==> src/rtl/s2p_pkg.sv <==
// Shared types and sizing helpers for the serial-to-parallel deserialiser slice.
// Widths that depend on a module parameter are derived with the helper functions.
package s2p_pkg;

    localparam int S2P_WIDTH = 32'sd8;
    localparam int S2P_DEPTH = 32'sd4;
    localparam int CNT_W     = $clog2(S2P_WIDTH + 32'sd1);
    localparam int LVL_W     = $clog2(S2P_DEPTH + 32'sd1);

    typedef enum logic {
        IDLE    = 1'b0,
        COLLECT = 1'b1
    } s2p_st_e;

    typedef struct packed {
        logic [S2P_WIDTH-1:0] word;
        logic [CNT_W-1:0]     nbits;
        logic                 last;
    } s2p_word_t;

    // Bits needed to hold a count of 0..n inclusive.
    function automatic int clog2p1(input int n);
        return $clog2(n + 32'sd1);
    endfunction

endpackage

==> src/rtl/s2p_fifo.sv <==
// Synchronous show-ahead FIFO whose head is held in a register, so the output
// is glitch-free and keeps its last value once the FIFO runs empty.
module s2p_fifo
    import s2p_pkg::*;
#(
    parameter int DW    = 32'sd8,
    parameter int DEPTH = 32'sd4
) (
    input  logic                        clk,
    input  logic                        rstn,
    input  logic                        push,
    input  logic [DW-1:0]               din,
    input  logic                        pop,
    output logic [DW-1:0]               dout,
    output logic                        vld,
    output logic                        full,
    output logic                        empty,
    output logic [clog2p1(DEPTH)-1:0]   lvl
);

    localparam int PW = $clog2(DEPTH);
    localparam int LW = clog2p1(DEPTH);

    logic [DW-1:0] mem_r [DEPTH];
    logic [PW-1:0] wr_ptr_r;
    logic [PW-1:0] rd_ptr_r;
    logic [LW-1:0] lvl_r;
    logic [LW-1:0] lvl_nxt_s;
    logic [DW-1:0] head_r;
    logic [DW-1:0] head_nxt_s;
    logic          vld_r;
    logic          full_s;
    logic          do_push_s;
    logic          do_pop_s;

    assign full_s    = (lvl_r == LW'(DEPTH));
    assign do_pop_s  = pop & vld_r;
    assign do_push_s = push & (~full_s | do_pop_s);

    // Next head and occupancy; a pop with one entry left hands the head straight to the incoming word.
    always_comb begin
        head_nxt_s = head_r;
        lvl_nxt_s  = lvl_r;
        if (do_pop_s) begin
            if (lvl_r > LW'(1)) begin
                head_nxt_s = mem_r[rd_ptr_r + PW'(1)];
            end else if (do_push_s) begin
                head_nxt_s = din;
            end else begin
                head_nxt_s = head_r;
            end
        end else if (do_push_s && (lvl_r == LW'(0))) begin
            head_nxt_s = din;
        end else begin
            head_nxt_s = head_r;
        end
        case ({do_push_s, do_pop_s})
            2'b10:   lvl_nxt_s = lvl_r + LW'(1);
            2'b01:   lvl_nxt_s = lvl_r - LW'(1);
            default: lvl_nxt_s = lvl_r;
        endcase
    end

    // Storage, pointers, occupancy and registered head.
    always_ff @(posedge clk or negedge rstn) begin
        if (!rstn) begin
            for (int i = 0; i < DEPTH; i++) begin
                mem_r[i] <= '0;
            end
            wr_ptr_r <= '0;
            rd_ptr_r <= '0;
            lvl_r    <= '0;
            head_r   <= '0;
            vld_r    <= 1'b0;
        end else begin
            if (do_push_s) begin
                mem_r[wr_ptr_r] <= din;
                wr_ptr_r        <= wr_ptr_r + PW'(1);
            end
            if (do_pop_s) begin
                rd_ptr_r <= rd_ptr_r + PW'(1);
            end
            lvl_r  <= lvl_nxt_s;
            head_r <= head_nxt_s;
            vld_r  <= (lvl_nxt_s != LW'(0));
        end
    end

    assign dout  = head_r;
    assign vld   = vld_r;
    assign full  = full_s;
    assign empty = ~vld_r;
    assign lvl   = lvl_r;

endmodule

==> src/rtl/s2p_deser.sv <==
// Serial-to-parallel deserialiser: bit collection, frame termination with optional
// partial-word flush, and a sticky overflow flag in front of the output FIFO.
module s2p_deser
    import s2p_pkg::*;
#(
    parameter int WIDTH      = 32'sd8,
    parameter int DEPTH      = 32'sd4,
    parameter int MSB_FIRST  = 32'sd1,
    parameter int PART_FLUSH = 32'sd1
) (
    input  logic                        clk,
    input  logic                        rstn,
    input  logic                        sin_vld,
    input  logic                        sin,
    input  logic                        sin_last,
    output logic                        pout_vld,
    input  logic                        pout_rdy,
    output logic [WIDTH-1:0]            pout,
    output logic [clog2p1(WIDTH)-1:0]   pout_nbits,
    output logic                        pout_last,
    output logic [clog2p1(DEPTH)-1:0]   lvl,
    output logic                        ovf,
    input  logic                        ovf_clr
);

    localparam int CW = clog2p1(WIDTH);
    localparam int DW = WIDTH + CW + 32'sd1;
    localparam logic [WIDTH-1:0] ONE_BIT = {{(WIDTH-1){1'b0}}, 1'b1};
    localparam logic [WIDTH-1:0] TOP_BIT = {1'b1, {(WIDTH-1){1'b0}}};
    localparam logic FLUSH_EN = (PART_FLUSH != 32'sd0);
    localparam logic MSB_EN   = (MSB_FIRST != 32'sd0);

    typedef struct packed {
        logic [WIDTH-1:0] word;
        logic [CW-1:0]    nbits;
        logic             last;
    } word_t;

    s2p_st_e          st_r;
    s2p_st_e          st_nxt_s;
    logic [CW-1:0]    cnt_r;
    logic [CW-1:0]    cnt_nxt_s;
    logic [WIDTH-1:0] shreg_r;
    logic [WIDTH-1:0] shreg_nxt_s;
    logic [WIDTH-1:0] mask_s;
    logic [WIDTH-1:0] word_s;
    logic             at_end_s;
    logic             done_s;
    logic             push_s;
    logic             pop_s;
    logic             full_s;
    logic             empty_s;
    logic             fifo_vld_s;
    logic             ovf_r;
    word_t            push_ent_s;
    word_t            head_s;

    // The incoming bit merged into the word at its slot; untouched slots are still zero.
    always_comb begin
        mask_s     = MSB_EN ? (TOP_BIT >> cnt_r) : (ONE_BIT << cnt_r);
        word_s     = sin ? (shreg_r | mask_s) : (shreg_r & ~mask_s);
        at_end_s   = (cnt_r == CW'(WIDTH - 32'sd1));
        done_s     = sin_vld & (at_end_s | sin_last);
        push_s     = sin_vld & (at_end_s | (sin_last & FLUSH_EN));
        push_ent_s = '{word: word_s, nbits: cnt_r + CW'(1), last: sin_last};
    end

    // Collection FSM and bit counter; idle cycles hold everything.
    always_comb begin
        st_nxt_s    = st_r;
        cnt_nxt_s   = cnt_r;
        shreg_nxt_s = shreg_r;
        case (st_r)
            IDLE: begin
                if (sin_vld && !done_s) begin
                    st_nxt_s = COLLECT;
                end else begin
                    st_nxt_s = IDLE;
                end
            end
            COLLECT: begin
                if (done_s) begin
                    st_nxt_s = IDLE;
                end else begin
                    st_nxt_s = COLLECT;
                end
            end
            default: st_nxt_s = IDLE;
        endcase
        if (done_s) begin
            cnt_nxt_s   = '0;
            shreg_nxt_s = '0;
        end else if (sin_vld) begin
            cnt_nxt_s   = cnt_r + CW'(1);
            shreg_nxt_s = word_s;
        end else begin
            cnt_nxt_s   = cnt_r;
            shreg_nxt_s = shreg_r;
        end
    end

    // Collection state registers.
    always_ff @(posedge clk or negedge rstn) begin
        if (!rstn) begin
            st_r    <= IDLE;
            cnt_r   <= '0;
            shreg_r <= '0;
        end else begin
            st_r    <= st_nxt_s;
            cnt_r   <= cnt_nxt_s;
            shreg_r <= shreg_nxt_s;
        end
    end

    assign pop_s = pout_rdy & ~empty_s;

    // Sticky overflow: a drop in the same cycle as a clear wins.
    always_ff @(posedge clk or negedge rstn) begin
        if (!rstn) begin
            ovf_r <= 1'b0;
        end else if (push_s && full_s && !pop_s) begin
            ovf_r <= 1'b1;
        end else if (ovf_clr) begin
            ovf_r <= 1'b0;
        end else begin
            ovf_r <= ovf_r;
        end
    end

    s2p_fifo #(
        .DW    (DW),
        .DEPTH (DEPTH)
    ) u_fifo (
        .clk   (clk),
        .rstn  (rstn),
        .push  (push_s),
        .din   (push_ent_s),
        .pop   (pop_s),
        .dout  (head_s),
        .vld   (fifo_vld_s),
        .full  (full_s),
        .empty (empty_s),
        .lvl   (lvl)
    );

    assign pout_vld   = fifo_vld_s;
    assign pout       = head_s.word;
    assign pout_nbits = head_s.nbits;
    assign pout_last  = head_s.last;
    assign ovf        = ovf_r;

endmodule
==> config.mk <==
export PLATFORM = ihp-sg13g2
export DESIGN_NAME = s2p_deser
export DESIGN_NICKNAME = d
export VERILOG_FILES = /design/src/rtl/s2p_pkg.sv /design/src/rtl/s2p_fifo.sv /design/src/rtl/s2p_deser.sv
export SDC_FILE = /design/constraint.sdc
export NUM_CORES = 1
export LEC_CHECK = 0
export BUFFER_PORTS_ARGS = -buffer_cell sg13g2_buf_2
export CORE_MARGIN = 25
export CORE_UTILIZATION = 53
export CTS_CLUSTER_DIAMETER = 120
export CTS_CLUSTER_SIZE = 4
export DETAILED_ROUTE_END_ITERATION = 8
export PLACE_DENSITY = 0.77
export SLEW_MARGIN = 10
export SYNTH_ARGS = -nofsm -noshare
export SYNTH_HDL_FRONTEND = slang
export SYNTH_SLANG_ARGS = --single-unit
==> constraint.sdc <==
create_clock -name clk -period 1.37 [get_ports clk]
set_input_delay 0.137 -clock clk [delete_from_list [all_inputs] [get_ports clk]]
set_output_delay 0.137 -clock clk [all_outputs]
set_load 0.005 [all_outputs]
== Yosys cells after proc, flatten, opt, wreduce, memory -nomap -nowiden ==
Index checks and enable logic that the tools add are counted.

* Register bits: 86
* Input bits: 7
* Output and inout bits: 18
* Word-level logic and storage cells: 68

* Add/subtract/negate cells: 5
* $lt $le $gt $ge: 4
* Equality and inequality tests: 5
* Shift-type cells: 1
* Multiplexer cells: 18
* Bitwise logic cells: 12
* Reductions and logical operators: 11

{| class="wikitable"
|+ Operator list
! cell !! number
|-
| 13-bit 2-to-1 mux || 7
|-
| 52-bit bitwise mux || 1
|-
| 13-bit binary-select mux with 2-bit select || 1
|-
| 13-bit demux with 2-bit select || 1
|-
| 8-bit 2-to-1 mux || 3
|-
| 8-bit AND || 1
|-
| 4-bit 2-to-1 mux || 2
|-
| 8-bit inverter || 1
|-
| 8-bit OR || 1
|-
| 8-bit by 4-bit >> shifter with 8-bit output (first input constant) || 1
|-
| 3-bit >= comparator (second input constant) || 2
|-
| 2-bit inverter with 3-bit output || 2
|-
| 3-bit case mux with 2 select lines || 1
|-
| 2-bit nonzero test || 3
|-
| 2-bit by 1-bit adder with 2-bit output (second input constant) || 2
|-
| 4-bit by 1-bit adder with 4-bit output (second input constant) || 1
|-
| 1-bit AND || 4
|-
| 4-bit by 3-bit equality test with 1-bit output (second input constant) || 1
|-
| 1-bit logical AND || 4
|-
| 3-bit by 1-bit adder with 3-bit output (second input constant) || 1
|-
| 3-bit equality test (second input constant) || 1
|-
| 3-bit by 1-bit > comparator with 1-bit output (second input constant) || 1
|-
| 3-bit logical NOT || 1
|-
| 3-bit by 1-bit less-than comparator with 1-bit output (second input constant) || 1
|-
| 10 further kinds || 12
|}

== Depth between registers and ports, before layout ==
Gate-level depths: netlist of the first run.

* Word-level depth: 7
* Gate-level depth with buffers: 8
* Depth with buffers taken out: 5

== Modules after synthesis ==
Synthesis of the first run repeated with hierarchy kept, for this count alone.

* Cell total of the unflattened synthesis: 327
* Area total of the unflattened synthesis: 7610.9 um^2

{| class="wikitable"
|+ By module, submodules not included
! module !! times used !! cells an instance !! area each (um^2) !! seq. area each (um^2)
|-
| s2p_fifo || 1 || 249 || 6204.7 || 3576.2
|-
| s2p_deser || 1 || 78 || 1406.2 || 636.9
|}

== Worst setup path after synthesis of the first run ==
Ideal clock, no wire load.

* Kind: reg2reg
* From: reg cnt_r[1]
* To: reg u_fifo.head_r[2], in the netlist u_fifo.dout[2]
* Library setup time: 122 ps
* Data arrival time: 1224 ps
* Data required time: 1248 ps
* Setup slack: 24 ps
* Cell stages (with the launch flop): 8
* Buffers on the path: 2
* Clock period less this slack: 1346 ps
* Path through: dfrbpq_1 > nand3_1 > o21ai_1 > buf_4 > nand2_2 > a22oi_1 > buf_8 > mux2_1

* Cells in the longest elaborated chain, start to end: 7
* Elaborated cells between the ends (all ways): 13
* Those cells by class: add/sub (1); eq/ne (2); mux (4); bitwise (3); reduce/logical (3)

{| class="wikitable"
|+ Ends and longest elaborated chain
! what !! line !! RTL
|-
| start, declared || s2p_deser.sv:41 || <nowiki>logic [CW-1:0] cnt_r;</nowiki>
|-
| start signal, assigned || s2p_deser.sv:110 || <nowiki>cnt_r <= cnt_nxt_s;</nowiki>
|-
| 4-bit by 3-bit equality test with 1-bit output || s2p_deser.sv:62 || <nowiki>at_end_s = (cnt_r == CW'(WIDTH - 32'sd1));</nowiki>
|-
| 1-bit OR || s2p_deser.sv:64 || <nowiki>push_s = sin_vld & (at_end_s | (sin_last & FLUSH_EN));</nowiki>
|-
| 1-bit AND || s2p_deser.sv:64 ||
|-
| 1-bit AND || s2p_fifo.sv:38 || <nowiki>assign do_push_s = push & (~full_s | do_pop_s);</nowiki>
|-
| 1-bit logical AND || s2p_fifo.sv:52 || <nowiki>end else if (do_push_s && (lvl_r == LW'(0))) begin</nowiki>
|-
| 2-bit nonzero test (no line) || -- ||
|-
| 2-bit AND reduction (no line) || -- ||
|-
| end signal, assigned || s2p_fifo.sv:84 || <nowiki>head_r <= head_nxt_s;</nowiki>
|-
| end, declared || s2p_fifo.sv:29 || <nowiki>logic [DW-1:0] head_r;</nowiki>
|}

Several ways; a longest one is shown, not always the timed one. The select of a mux whose other input is x is not followed.
A chain may end at the register's enable or synchronous reset.

== Final worst setup path of the first run ==
* From: reg cnt_r[2]
* To: reg u_fifo.head_r[1], in the netlist u_fifo.dout[1]

* Cells in the longest elaborated chain, start to end: 7
* Elaborated cells between the ends (all ways): 8
* Those cells by class: eq/ne (2); bitwise (3); reduce/logical (3)

{| class="wikitable"
|+ Ends and longest elaborated chain
! what !! line
|-
| 4-bit by 3-bit equality test with 1-bit output * || s2p_deser.sv:62
|-
| 1-bit OR * || s2p_deser.sv:64
|-
| 1-bit AND * || s2p_deser.sv:64
|-
| 1-bit AND * || s2p_fifo.sv:38
|-
| 1-bit logical AND || s2p_fifo.sv:52
|-
| 2-bit nonzero test (no line) || --
|-
| 2-bit AND reduction (no line) * || --
|}

Every way passes the cells marked *; elsewhere a longest branch is shown, timed or not.

==> results of run 1 <==
## sequential cells by signal (all words and copies together), names as in the netlist
name	count
cnt_r	4
ovf	1
u_fifo.wr_ptr_r	2
u_fifo.vld	1
u_fifo.lvl	3
u_fifo.dout	13
u_fifo.mem_r	52
shreg_r	8
u_fifo.rd_ptr_r	2
## routing by layer
metal   GRT usage [%]  share of wire, %  up-vias
Metal1              -                 -     1523
Metal2           15.8                54     1370
Metal3           9.68                44       64
Metal4         0.0319               2.1        2
Metal5              0             0.056        -
## logic make-up after synthesis
logic type,after synthesis,share of synthesized area [%]
AOI/OAI and AO/OA,73,9.16
xor gates and xnor gates,9,1.80
buffers and inverters,37,3.72
DFF,86,58.0
muxes,46,15.1
and+or+nand+nor,110,12.3
## timing repair
action | 4_1_cts | 5_1_grt
hold buffers | 1 | 1
setup buffers | 1 | 6
cloned | 0 | 0
setup endpoints to repair | 4 | 33
pin swaps | 1 | 3
endpoints found under the hold margin | 1 | 1
gates resized for setup | 2 | 8
## worst min-delay path: stages
cell and delay [ns]:
buf_2 0.07, nor2b_1 0.04, nand2_1 0.04, o21ai_1 0.04
## power groups by stage
stage	Clock, mW	Combinational [mW]	Sequential, mW
2_1_floorplan	0	1.46	4.63
5_1_grt	1.68	2.14	4.80
3_3_place_gp	0	1.89	4.74
6_report	1.55	1.98	4.73
4_1_cts	1.56	1.96	4.74
3_5_place_dp	0	1.94	4.77
## cell usage in the layout (no fill, tap or decap), types with 3 or more instances in the layout
| cell | instances |
|---|---|
| mux4_1 | 13 |
| buf_1 | 48 |
| a21oi_1 | 3 |
| o21ai_1 | 68 |
| nor4_1 | 3 |
| buf_8 | 19 |
| xor2_1 | 3 |
| buf_4 | 9 |
| buf_2 | 35 |
| nand2b_1 | 11 |
| xnor2_1 | 6 |
| and2_1 | 4 |
| nand4_1 | 6 |
| inv_1 | 23 |
| mux2_1 | 31 |
| nor2b_1 | 6 |
| nand2_1 | 64 |
| nor2_1 | 8 |
| nand3_1 | 5 |
| dfrbpq_1 | 85 |
## worst paths after layout
kind                               endpoint  cells after the start  slack (ns)              from
setup reg to reg             u_fifo.dout[1]                      8        0.11          cnt_r[2]
hold reg to reg            u_fifo.mem_r[41]                      2        0.28  u_fifo.mem_r[41]
setup / recovery             u_fifo.dout[1]                      8        0.11          cnt_r[2]
max in group asynchronous   u_fifo.mem_r[9]                      4        0.67              rstn
hold / removal                     cnt_r[0]                      4        0.02          sin_last
min in group asynchronous   u_fifo.mem_r[3]                      1        0.07              rstn
## final cells by class
| cell class | instances | area share (%) |
|---|---|---|
| sequential | 86 | 50.2 |
| clock inverter | 10 | 0.648 |
| inverter | 13 | 0.842 |
| multi-input combinational | 238 | 33.1 |
| clock buffer | 17 | 4.66 |
| timing repair buffer | 96 | 10.5 |
## per-stage QoR
step           TNS, ns  power [mW]  hold WS [ns]  area [um^2]
2_1_floorplan        0        6.09         0.234         7270
3_3_place_gp         0        6.63         0.271         7830
3_5_place_dp    -0.323        6.71         0.277         7850
4_1_cts              0        8.25       0.00960         8320
5_1_grt              0        8.61       0.00486         8400
6_report             0        8.26        0.0234         8400
==> flow_summary.toml, run 1 <==
[status]
failed_checks = "max-fanout violations"
status = "complete, but fails checks"

[global_routing]
grt-ovfl-total = 0
grt_max_degree = 17
grt_pass1_vias = 3025
grt_pass1_wl_um = 19800
grt_use_total_pct = 6.22
antenna_found_initial = 0

[sta]
hold_viol_final = 0
drv_fanout = 1
slew_viol_final = 0
setup_viol = 0
min_period_ns = 1.26
fin_ws_ns = 0.108
fmax_mhz = 792
tightest_slew_ns = 0.323
period_share_pct = 92.1
skew_ns = 0.00424
grt_setup_unrepaired = "false"
slew_headroom_pct = 87.1

[synth]
netlist_instances = 361
synth_area_um2 = 7270
synth_common_cells = "dfrbpq_1, o21ai_1, nand2_1"
yosys_warnings = 1
synth.top_cell.area_share_pct = 58.0
synth_top_cell_by_area = "dfrbpq_1"
syn_avg_cell_area_um2 = 20.1
ys_ff_latch = 86
yosysSeqAreaShare_pct = 58.0
synth.area.top_cells = "dfrbpq_1, o21ai_1, mux2_1"
syn-num-nets = 368
ys_types = 24
synthFlopType = "dfrbpq_1"
yosysMostFrequentCell = "dfrbpq_1"

[finish]
fillerInstances = 635
final_cells = 460
nNetsFinal = 459
antenna_cells = 0
multiInputGateArea_um2 = 2790
fin_util_pct = 63.5
syn_to_final_growth_pct = 15.6
drive_above_1_share_pct = 14.8
register_area_um2 = 4210

[setup_path]
cpMostUsedCell = "buf_1"
crit_chain = "nand3_1, o21ai_1, buf_1, nand2_2, a22oi_1, buf_2, buf_1, mux2_2"
crit_buf_inv = 3
crit_arrival_ns = 1.48
critical-path-top-delay-family = "buffers and inverters"
end_kind = "flip-flop"
worstPathRequired_ns = 1.59
worstSetupPathType = "reg2reg"
worstPathMaxFanout = 5
cp_slowest_cell = "dfrbpq_2"
startpoint_type = "flip-flop"
cpPeakStageDelay_ns = 0.20

[power]
intPower_mw = 6.47
switching_share_pct = 21.7
combPwrFrac_pct = 24.0
p_seq_share_pct = 57.3
pwr-share-clk_pct = 18.7
p_sw_mw = 1.79
p_leak_nw = 358
powerDensity_nw_per_um2 = 983
vdd_ir_drop_max_mv = 11.1

[routing]
wl_per_cell_um = 26.9
wl_metal4_um = 260
routed_via_density = 6.43
dr_total_vias = 2959
totalWireLength_um = 12400
metal2_length_um = 6680
routed-wl-metal3_um = 5450
drtAntennaViolNets = 0
drtIter0Drc = 194
drc = 0
drt_first_pass_iters = 5

[floorplan]
n_tap_cell = 0
ios = 25
die_area_um2 = 27900
die_y_um = 167
start_util_pct = 55.0
rows = 30
dieWidth_um = 167
core_area_um2 = 13200

[flow_run]
maxCapViolCount = 0

[clock_network]
clock-sinks = 86
root_buffer = "buf_4"
clk_pin_slew_ns = 0.04
cts_tree = "done"
clock_latency_ns = 0.34
numCtsBuffers = 17
htreeDepth = 4
clockBufferDepth = 2

[placed_design]
gp_congestion = 0.480
post-place-ws_ns = -0.0864
io_buffers = 24
hpwl_um = 9540
place_inst = 424

[worst_hold_path]
min_path_type = "in2reg"
No activity file was read; power rests on OpenSTA's default activity.
==> run 2, diff against run 1 <==
--- a/config.mk
+++ b/config.mk
@@ -5,8 +5,8 @@
 export SDC_FILE = /design/constraint.sdc
 export NUM_CORES = 1
 export LEC_CHECK = 0
-export BUFFER_PORTS_ARGS = -buffer_cell sg13g2_buf_2
-export CORE_MARGIN = 25
+export BUFFER_PORTS_ARGS = -buffer_cell sg13g2_buf_4
+export CORE_MARGIN = 22
 export CORE_UTILIZATION = 53
 export CTS_CLUSTER_DIAMETER = 120
 export CTS_CLUSTER_SIZE = 4
==> run 2 against run 1 <==
  * Count of clock-buffer cells in the layout is the same
  * Critical path depth is the same
  * The run still ends with max-fanout violations unresolved
  * Global-route usage grew 0.46 points
  * Worst hold slack lost 0.0075 ns
  * Combinational power grew 4%
  * Final cell count shrank 1.5%
  * Largest power group unchanged
  * Clock power is essentially flat
  * Largest cell class unchanged
  * Highest routed layer unchanged
==> flow_summary.toml, run 2 (same netlist as run 1, synthesis figures left out) <==
[setup_path]
crit_arrival_ns = 1.47
crit_buf_inv = 3
critical-path-top-delay-family = "buffers and inverters"
rr_worst_depth = 8
worstPathMaxFanout = 8
end_kind = "flip-flop"
crit_chain = "nand3_1, o21ai_1, buf_1, nand2_2, a22oi_1, buf_8, buf_4, mux2_1"
path_depth = 8
cpPeakStageDelay_ns = 0.21
cp_slowest_cell = "dfrbpq_2"
startpoint_type = "flip-flop"
worstSetupPathType = "reg2reg"
worstPathRequired_ns = 1.58

[floorplan]
ios = 25
die_y_um = 161
die_area_um2 = 26000
dieWidth_um = 161
core_area_um2 = 13200
start_util_pct = 55.0
rows = 30
n_tap_cell = 0

[sta]
fmax_mhz = 795
setup_tns_ns = 0
grt_setup_unrepaired = "false"
skew_ns = 0.00399
drv_fanout = 1
slew_headroom_pct = 87.2
min_period_ns = 1.26
slew_viol_final = 0
setup_viol = 0
period_share_pct = 91.8
whs_ns = 0.0159
fin_ws_ns = 0.112
hold_viol_final = 0
tightest_slew_ns = 0.320

[worst_hold_path]
min_path_type = "in2reg"
holdPathStages = 3

[status]
failed_checks = "max-fanout violations"
status = "complete, but fails checks"

[routing]
drt_first_pass_iters = 4
drc = 0
wl_metal4_um = 386
totalWireLength_um = 12300
dr_total_vias = 2923
routed_via_density = 6.45
drtAntennaViolNets = 0
drtIter0Drc = 136
routed-wl-metal3_um = 5400
wl_per_cell_um = 27.1
metal2_length_um = 6510

[finish]
syn_to_final_growth_pct = 16.1
largest_reg_flops = 52
mostFrequentLayoutCell = "dfrbpq_1"
nNetsFinal = 452
final_cells = 453
drive_above_1_share_pct = 13.0
top_register = "u_fifo.mem_r"
layout_common_cells = "dfrbpq_1, o21ai_1, nand2_1, buf_1, mux2_1"
fin_util_pct = 63.8
antenna_cells = 0
fin_area_um2 = 8440

[global_routing]
grt_pass1_wl_um = 19700
grt_max_degree = 17
grt-ovfl-total = 0
grt_use_total_pct = 6.68
antenna_found_initial = 0
grt_pass1_vias = 3044

[clock_network]
clock_latency_ns = 0.33
htreeDepth = 4
clockBufferDepth = 2
clk_pin_slew_ns = 0.03
root_buffer = "buf_4"
numCtsBuffers = 17
cts_tree = "done"
clock-sinks = 86

[placed_design]
place_inst = 422
postPlaceCellArea_um2 = 7940
io_buffers = 24
post-place-ws_ns = 0.0413
hpwl_um = 9350
gp_congestion = 0.476

[power]
vdd_ir_drop_max_mv = 9.92
p_leak_nw = 360
finalPower_mw = 8.33
powerDensity_nw_per_um2 = 987

[flow_run]
maxCapViolCount = 0
-- run 2: cell types whose count changed in the layout (fill, tap and decap cells not counted), sizes merged --
cell	before	now
buf	111	104
-- run 2: report_power, final --
group	internal, mW	switching [mW]	total (mW)
registers	4.39	0.345	4.74
logic	1.25	0.816	2.06
clock network	0.901	0.630	1.53
total	6.54	1.79	8.33
-- run 2: path summary, 6_finish.rpt --
check                      startpoint            endpoint  slack (ns)
max                          cnt_r[2]     u_fifo.dout[11]        0.11
min                          pout_rdy  u_fifo.rd_ptr_r[1]        0.02
min reg2reg                shreg_r[0]          shreg_r[0]        0.28
max in group asynchronous        rstn    u_fifo.mem_r[43]        0.52
min in group asynchronous        rstn          shreg_r[4]        0.38
max reg2reg                  cnt_r[2]     u_fifo.dout[11]        0.11
-- run 2: cell type report --
type | instances | area (um^2)
Sequential cell | 86 | 4210
Inverter | 13 | 70.8
Clock buffer | 17 | 392
Fill cell | 610 | 4790
Multi-Input combinational cell | 238 | 2790
Timing Repair Buffer | 89 | 922
Clock inverter | 10 | 54.4
-- run 2: routing by layer --
| layer | part of all wire, % | vias to the layer above | global-route usage [%] |
|---|---|---|---|
| Metal2 | 53 | 1332 | 17.0 |
| Metal3 | 44 | 74 | 10.5 |
| Metal5 | 0.065 | - | 0 |
| Metal4 | 3.1 | 2 | 0 |
| Metal1 | - | 1515 | - |
-- run 2: timing repair --
| item | in CTS | in global routing |
|---|---|---|
| hold buffers | 0 | 2 |
| setup buffers | 0 | 2 |
| resized for setup | 0 | 2 |
| setup endpoints to repair | 0 | 37 |
| endpoints found under the hold margin | 0 | 2 |
-- run 2: worst min-delay path, stage by stage --
cell and delay (ns):
buf_4 0.06, nand3_1 0.05, xnor2_1 0.06
==> run 3, diff against run 2 <==
--- a/config.mk
+++ b/config.mk
@@ -7,11 +7,11 @@
 export LEC_CHECK = 0
 export BUFFER_PORTS_ARGS = -buffer_cell sg13g2_buf_4
 export CORE_MARGIN = 22
-export CORE_UTILIZATION = 53
+export CORE_UTILIZATION = 50
 export CTS_CLUSTER_DIAMETER = 120
 export CTS_CLUSTER_SIZE = 4
 export DETAILED_ROUTE_END_ITERATION = 8
-export PLACE_DENSITY = 0.77
+export PLACE_DENSITY = 0.73
 export SLEW_MARGIN = 10
 export SYNTH_ARGS = -nofsm -noshare
 export SYNTH_HDL_FRONTEND = slang
==> run 3 against run 2 <==
  * The flow still finishes with violations (max-fanout violations)
  * Core utilization shrank 4.3 points
  * Sequential power about the same
  * Worst hold slack gained 0.020 ns
  * Critical endpoint is now u_fifo.mem_r[3]
  * Largest cell class unchanged
==> flow_summary.toml, run 3 (same netlist as run 1, synthesis figures left out) <==
[setup_path]
cpPeakStageDelay_ns = 0.22
startpoint_type = "flip-flop"
worstPathRequired_ns = 1.57
crit_chain = "nand3_1, o21ai_1, buf_2, nand4_1, buf_2, buf_1, o21ai_1"
critical-path-top-delay-family = "buffers and inverters"
crit_arrival_ns = 1.48
worstSetupPathType = "reg2reg"
worstPathMaxFanout = 6
crit_buf_inv = 3
end_kind = "flip-flop"
cp_slowest_cell = "dfrbpq_1"

[floorplan]
n_tap_cell = 0
core_area_um2 = 14100
die_y_um = 165
rows = 31
die_area_um2 = 27100
dieWidth_um = 165
start_util_pct = 51.5
ios = 25

[finish]
multiInputGateArea_um2 = 2790
largest_reg_flops = 52
antenna_cells = 0
nNetsFinal = 444
layout_common_cells = "dfrbpq_1, o21ai_1, nand2_1, buf_1, mux2_1"
syn_to_final_growth_pct = 15.6
final_cells = 445
drive_above_1_share_pct = 14.2
register_area_um2 = 4210
fin_area_um2 = 8400
top_register = "u_fifo.mem_r"
mostFrequentLayoutCell = "dfrbpq_1"
fillerInstances = 715

[sta]
grt_setup_unrepaired = "false"
tightest_slew_ns = 0.355
skew_ns = 0.00482
period_share_pct = 93.5
drv_fanout = 1
fmax_mhz = 781
whs_ns = 0.0364
slew_headroom_pct = 85.8
hold_viol_final = 0
setup_tns_ns = 0
setup_viol = 0
min_period_ns = 1.28
slew_viol_final = 0

[worst_hold_path]
min_path_type = "in2reg"

[status]
status = "complete, but fails checks"
failed_checks = "max-fanout violations"

[global_routing]
grt-ovfl-total = 0
antenna_found_initial = 0
grt_pass1_wl_um = 19000
grt_pass1_vias = 3029
grt_max_degree = 17
grt_use_total_pct = 6.29

[clock_network]
clock-sinks = 86
htreeDepth = 4
clock_latency_ns = 0.34
clockBufferDepth = 2
cts_tree = "done"
clk_pin_slew_ns = 0.03
numCtsBuffers = 17
root_buffer = "buf_4"

[flow_run]
maxCapViolCount = 0

[placed_design]
io_buffers = 24
postPlaceCellArea_um2 = 7890
place_inst = 414
gp_congestion = 0.469
hpwl_um = 9080

[routing]
wl_metal4_um = 110
metal2_length_um = 6260
routed-wl-metal3_um = 5480
drtAntennaViolNets = 0
wl_per_cell_um = 26.6
dr_total_vias = 2827
totalWireLength_um = 11800
drc = 0
drtIter0Drc = 120
drt_first_pass_iters = 4
routed_via_density = 6.35

[power]
vdd_ir_drop_max_mv = 13.0
powerDensity_nw_per_um2 = 988
p_leak_nw = 412
[run 3: report_power, final]
group | total, mW | switching, mW | internal [mW]
logic | 2.03 | 0.791 | 1.24
clock network | 1.54 | 0.639 | 0.902
registers | 4.73 | 0.341 | 4.39
total | 8.30 | 1.77 | 6.53
[run 3: timing repair]
action | CTS | global route
resized for setup | 0 | 3
hold buffers | 2 | 1
hold endpoints to repair | 2 | 3
setup buffers | 0 | 1
setup endpoints to repair | 0 | 44
[run 3: routing by layer]
| layer | vias to the layer above | share of wire [%] | GRT usage, % |
|---|---|---|---|
| Metal2 | 1300 | 53 | 15.5 |
| Metal3 | 30 | 46 | 10.3 |
| Metal1 | 1497 | - | - |
| Metal5 | - | 0 | 0 |
| Metal4 | 0 | 0.93 | 0 |
[run 3: cell type report]
cell class	instances	area share (%)
timing repair buffer	81	10.6
inverter	13	0.842
clock inverter	10	0.648
sequential	86	50.1
multi-input combinational	238	33.1
clock buffer	17	4.66
[run 3: path summary, 6_finish.rpt]
check	slack [ns]	from	endpoint	cells after the start
min in group asynchronous	0.39	rstn	shreg_r[2]	2
min reg2reg	0.28	shreg_r[0]	shreg_r[0]	1
max	0.09	cnt_r[2]	u_fifo.mem_r[3]	7
max reg2reg	0.09	cnt_r[2]	u_fifo.mem_r[3]	7
max in group asynchronous	0.53	rstn	u_fifo.mem_r[50]	4
min	0.04	sin_last	cnt_r[0]	4
[run 3: worst reg2reg max path, stage delays in order (launching register included)]
cell and delay, ns:
dfrbpq_1 0.22, nand3_1 0.11, o21ai_1 0.17, buf_2 0.14, nand4_1 0.11, buf_2 0.13, buf_1 0.14, o21ai_1 0.12
[run 3: per-stage QoR]
stage | worst slack, ns | power, mW | util [%]
after floorplan | 0.0242 | 6.09 | -
after global placement | 0.116 | 6.73 | 55.9
after detailed placement | 0.0405 | 6.80 | 55.9
after CTS | 0.0355 | 8.34 | 59.3
after global routing | 0.00493 | 8.65 | 59.5
final | 0.0892 | 8.30 | 59.5
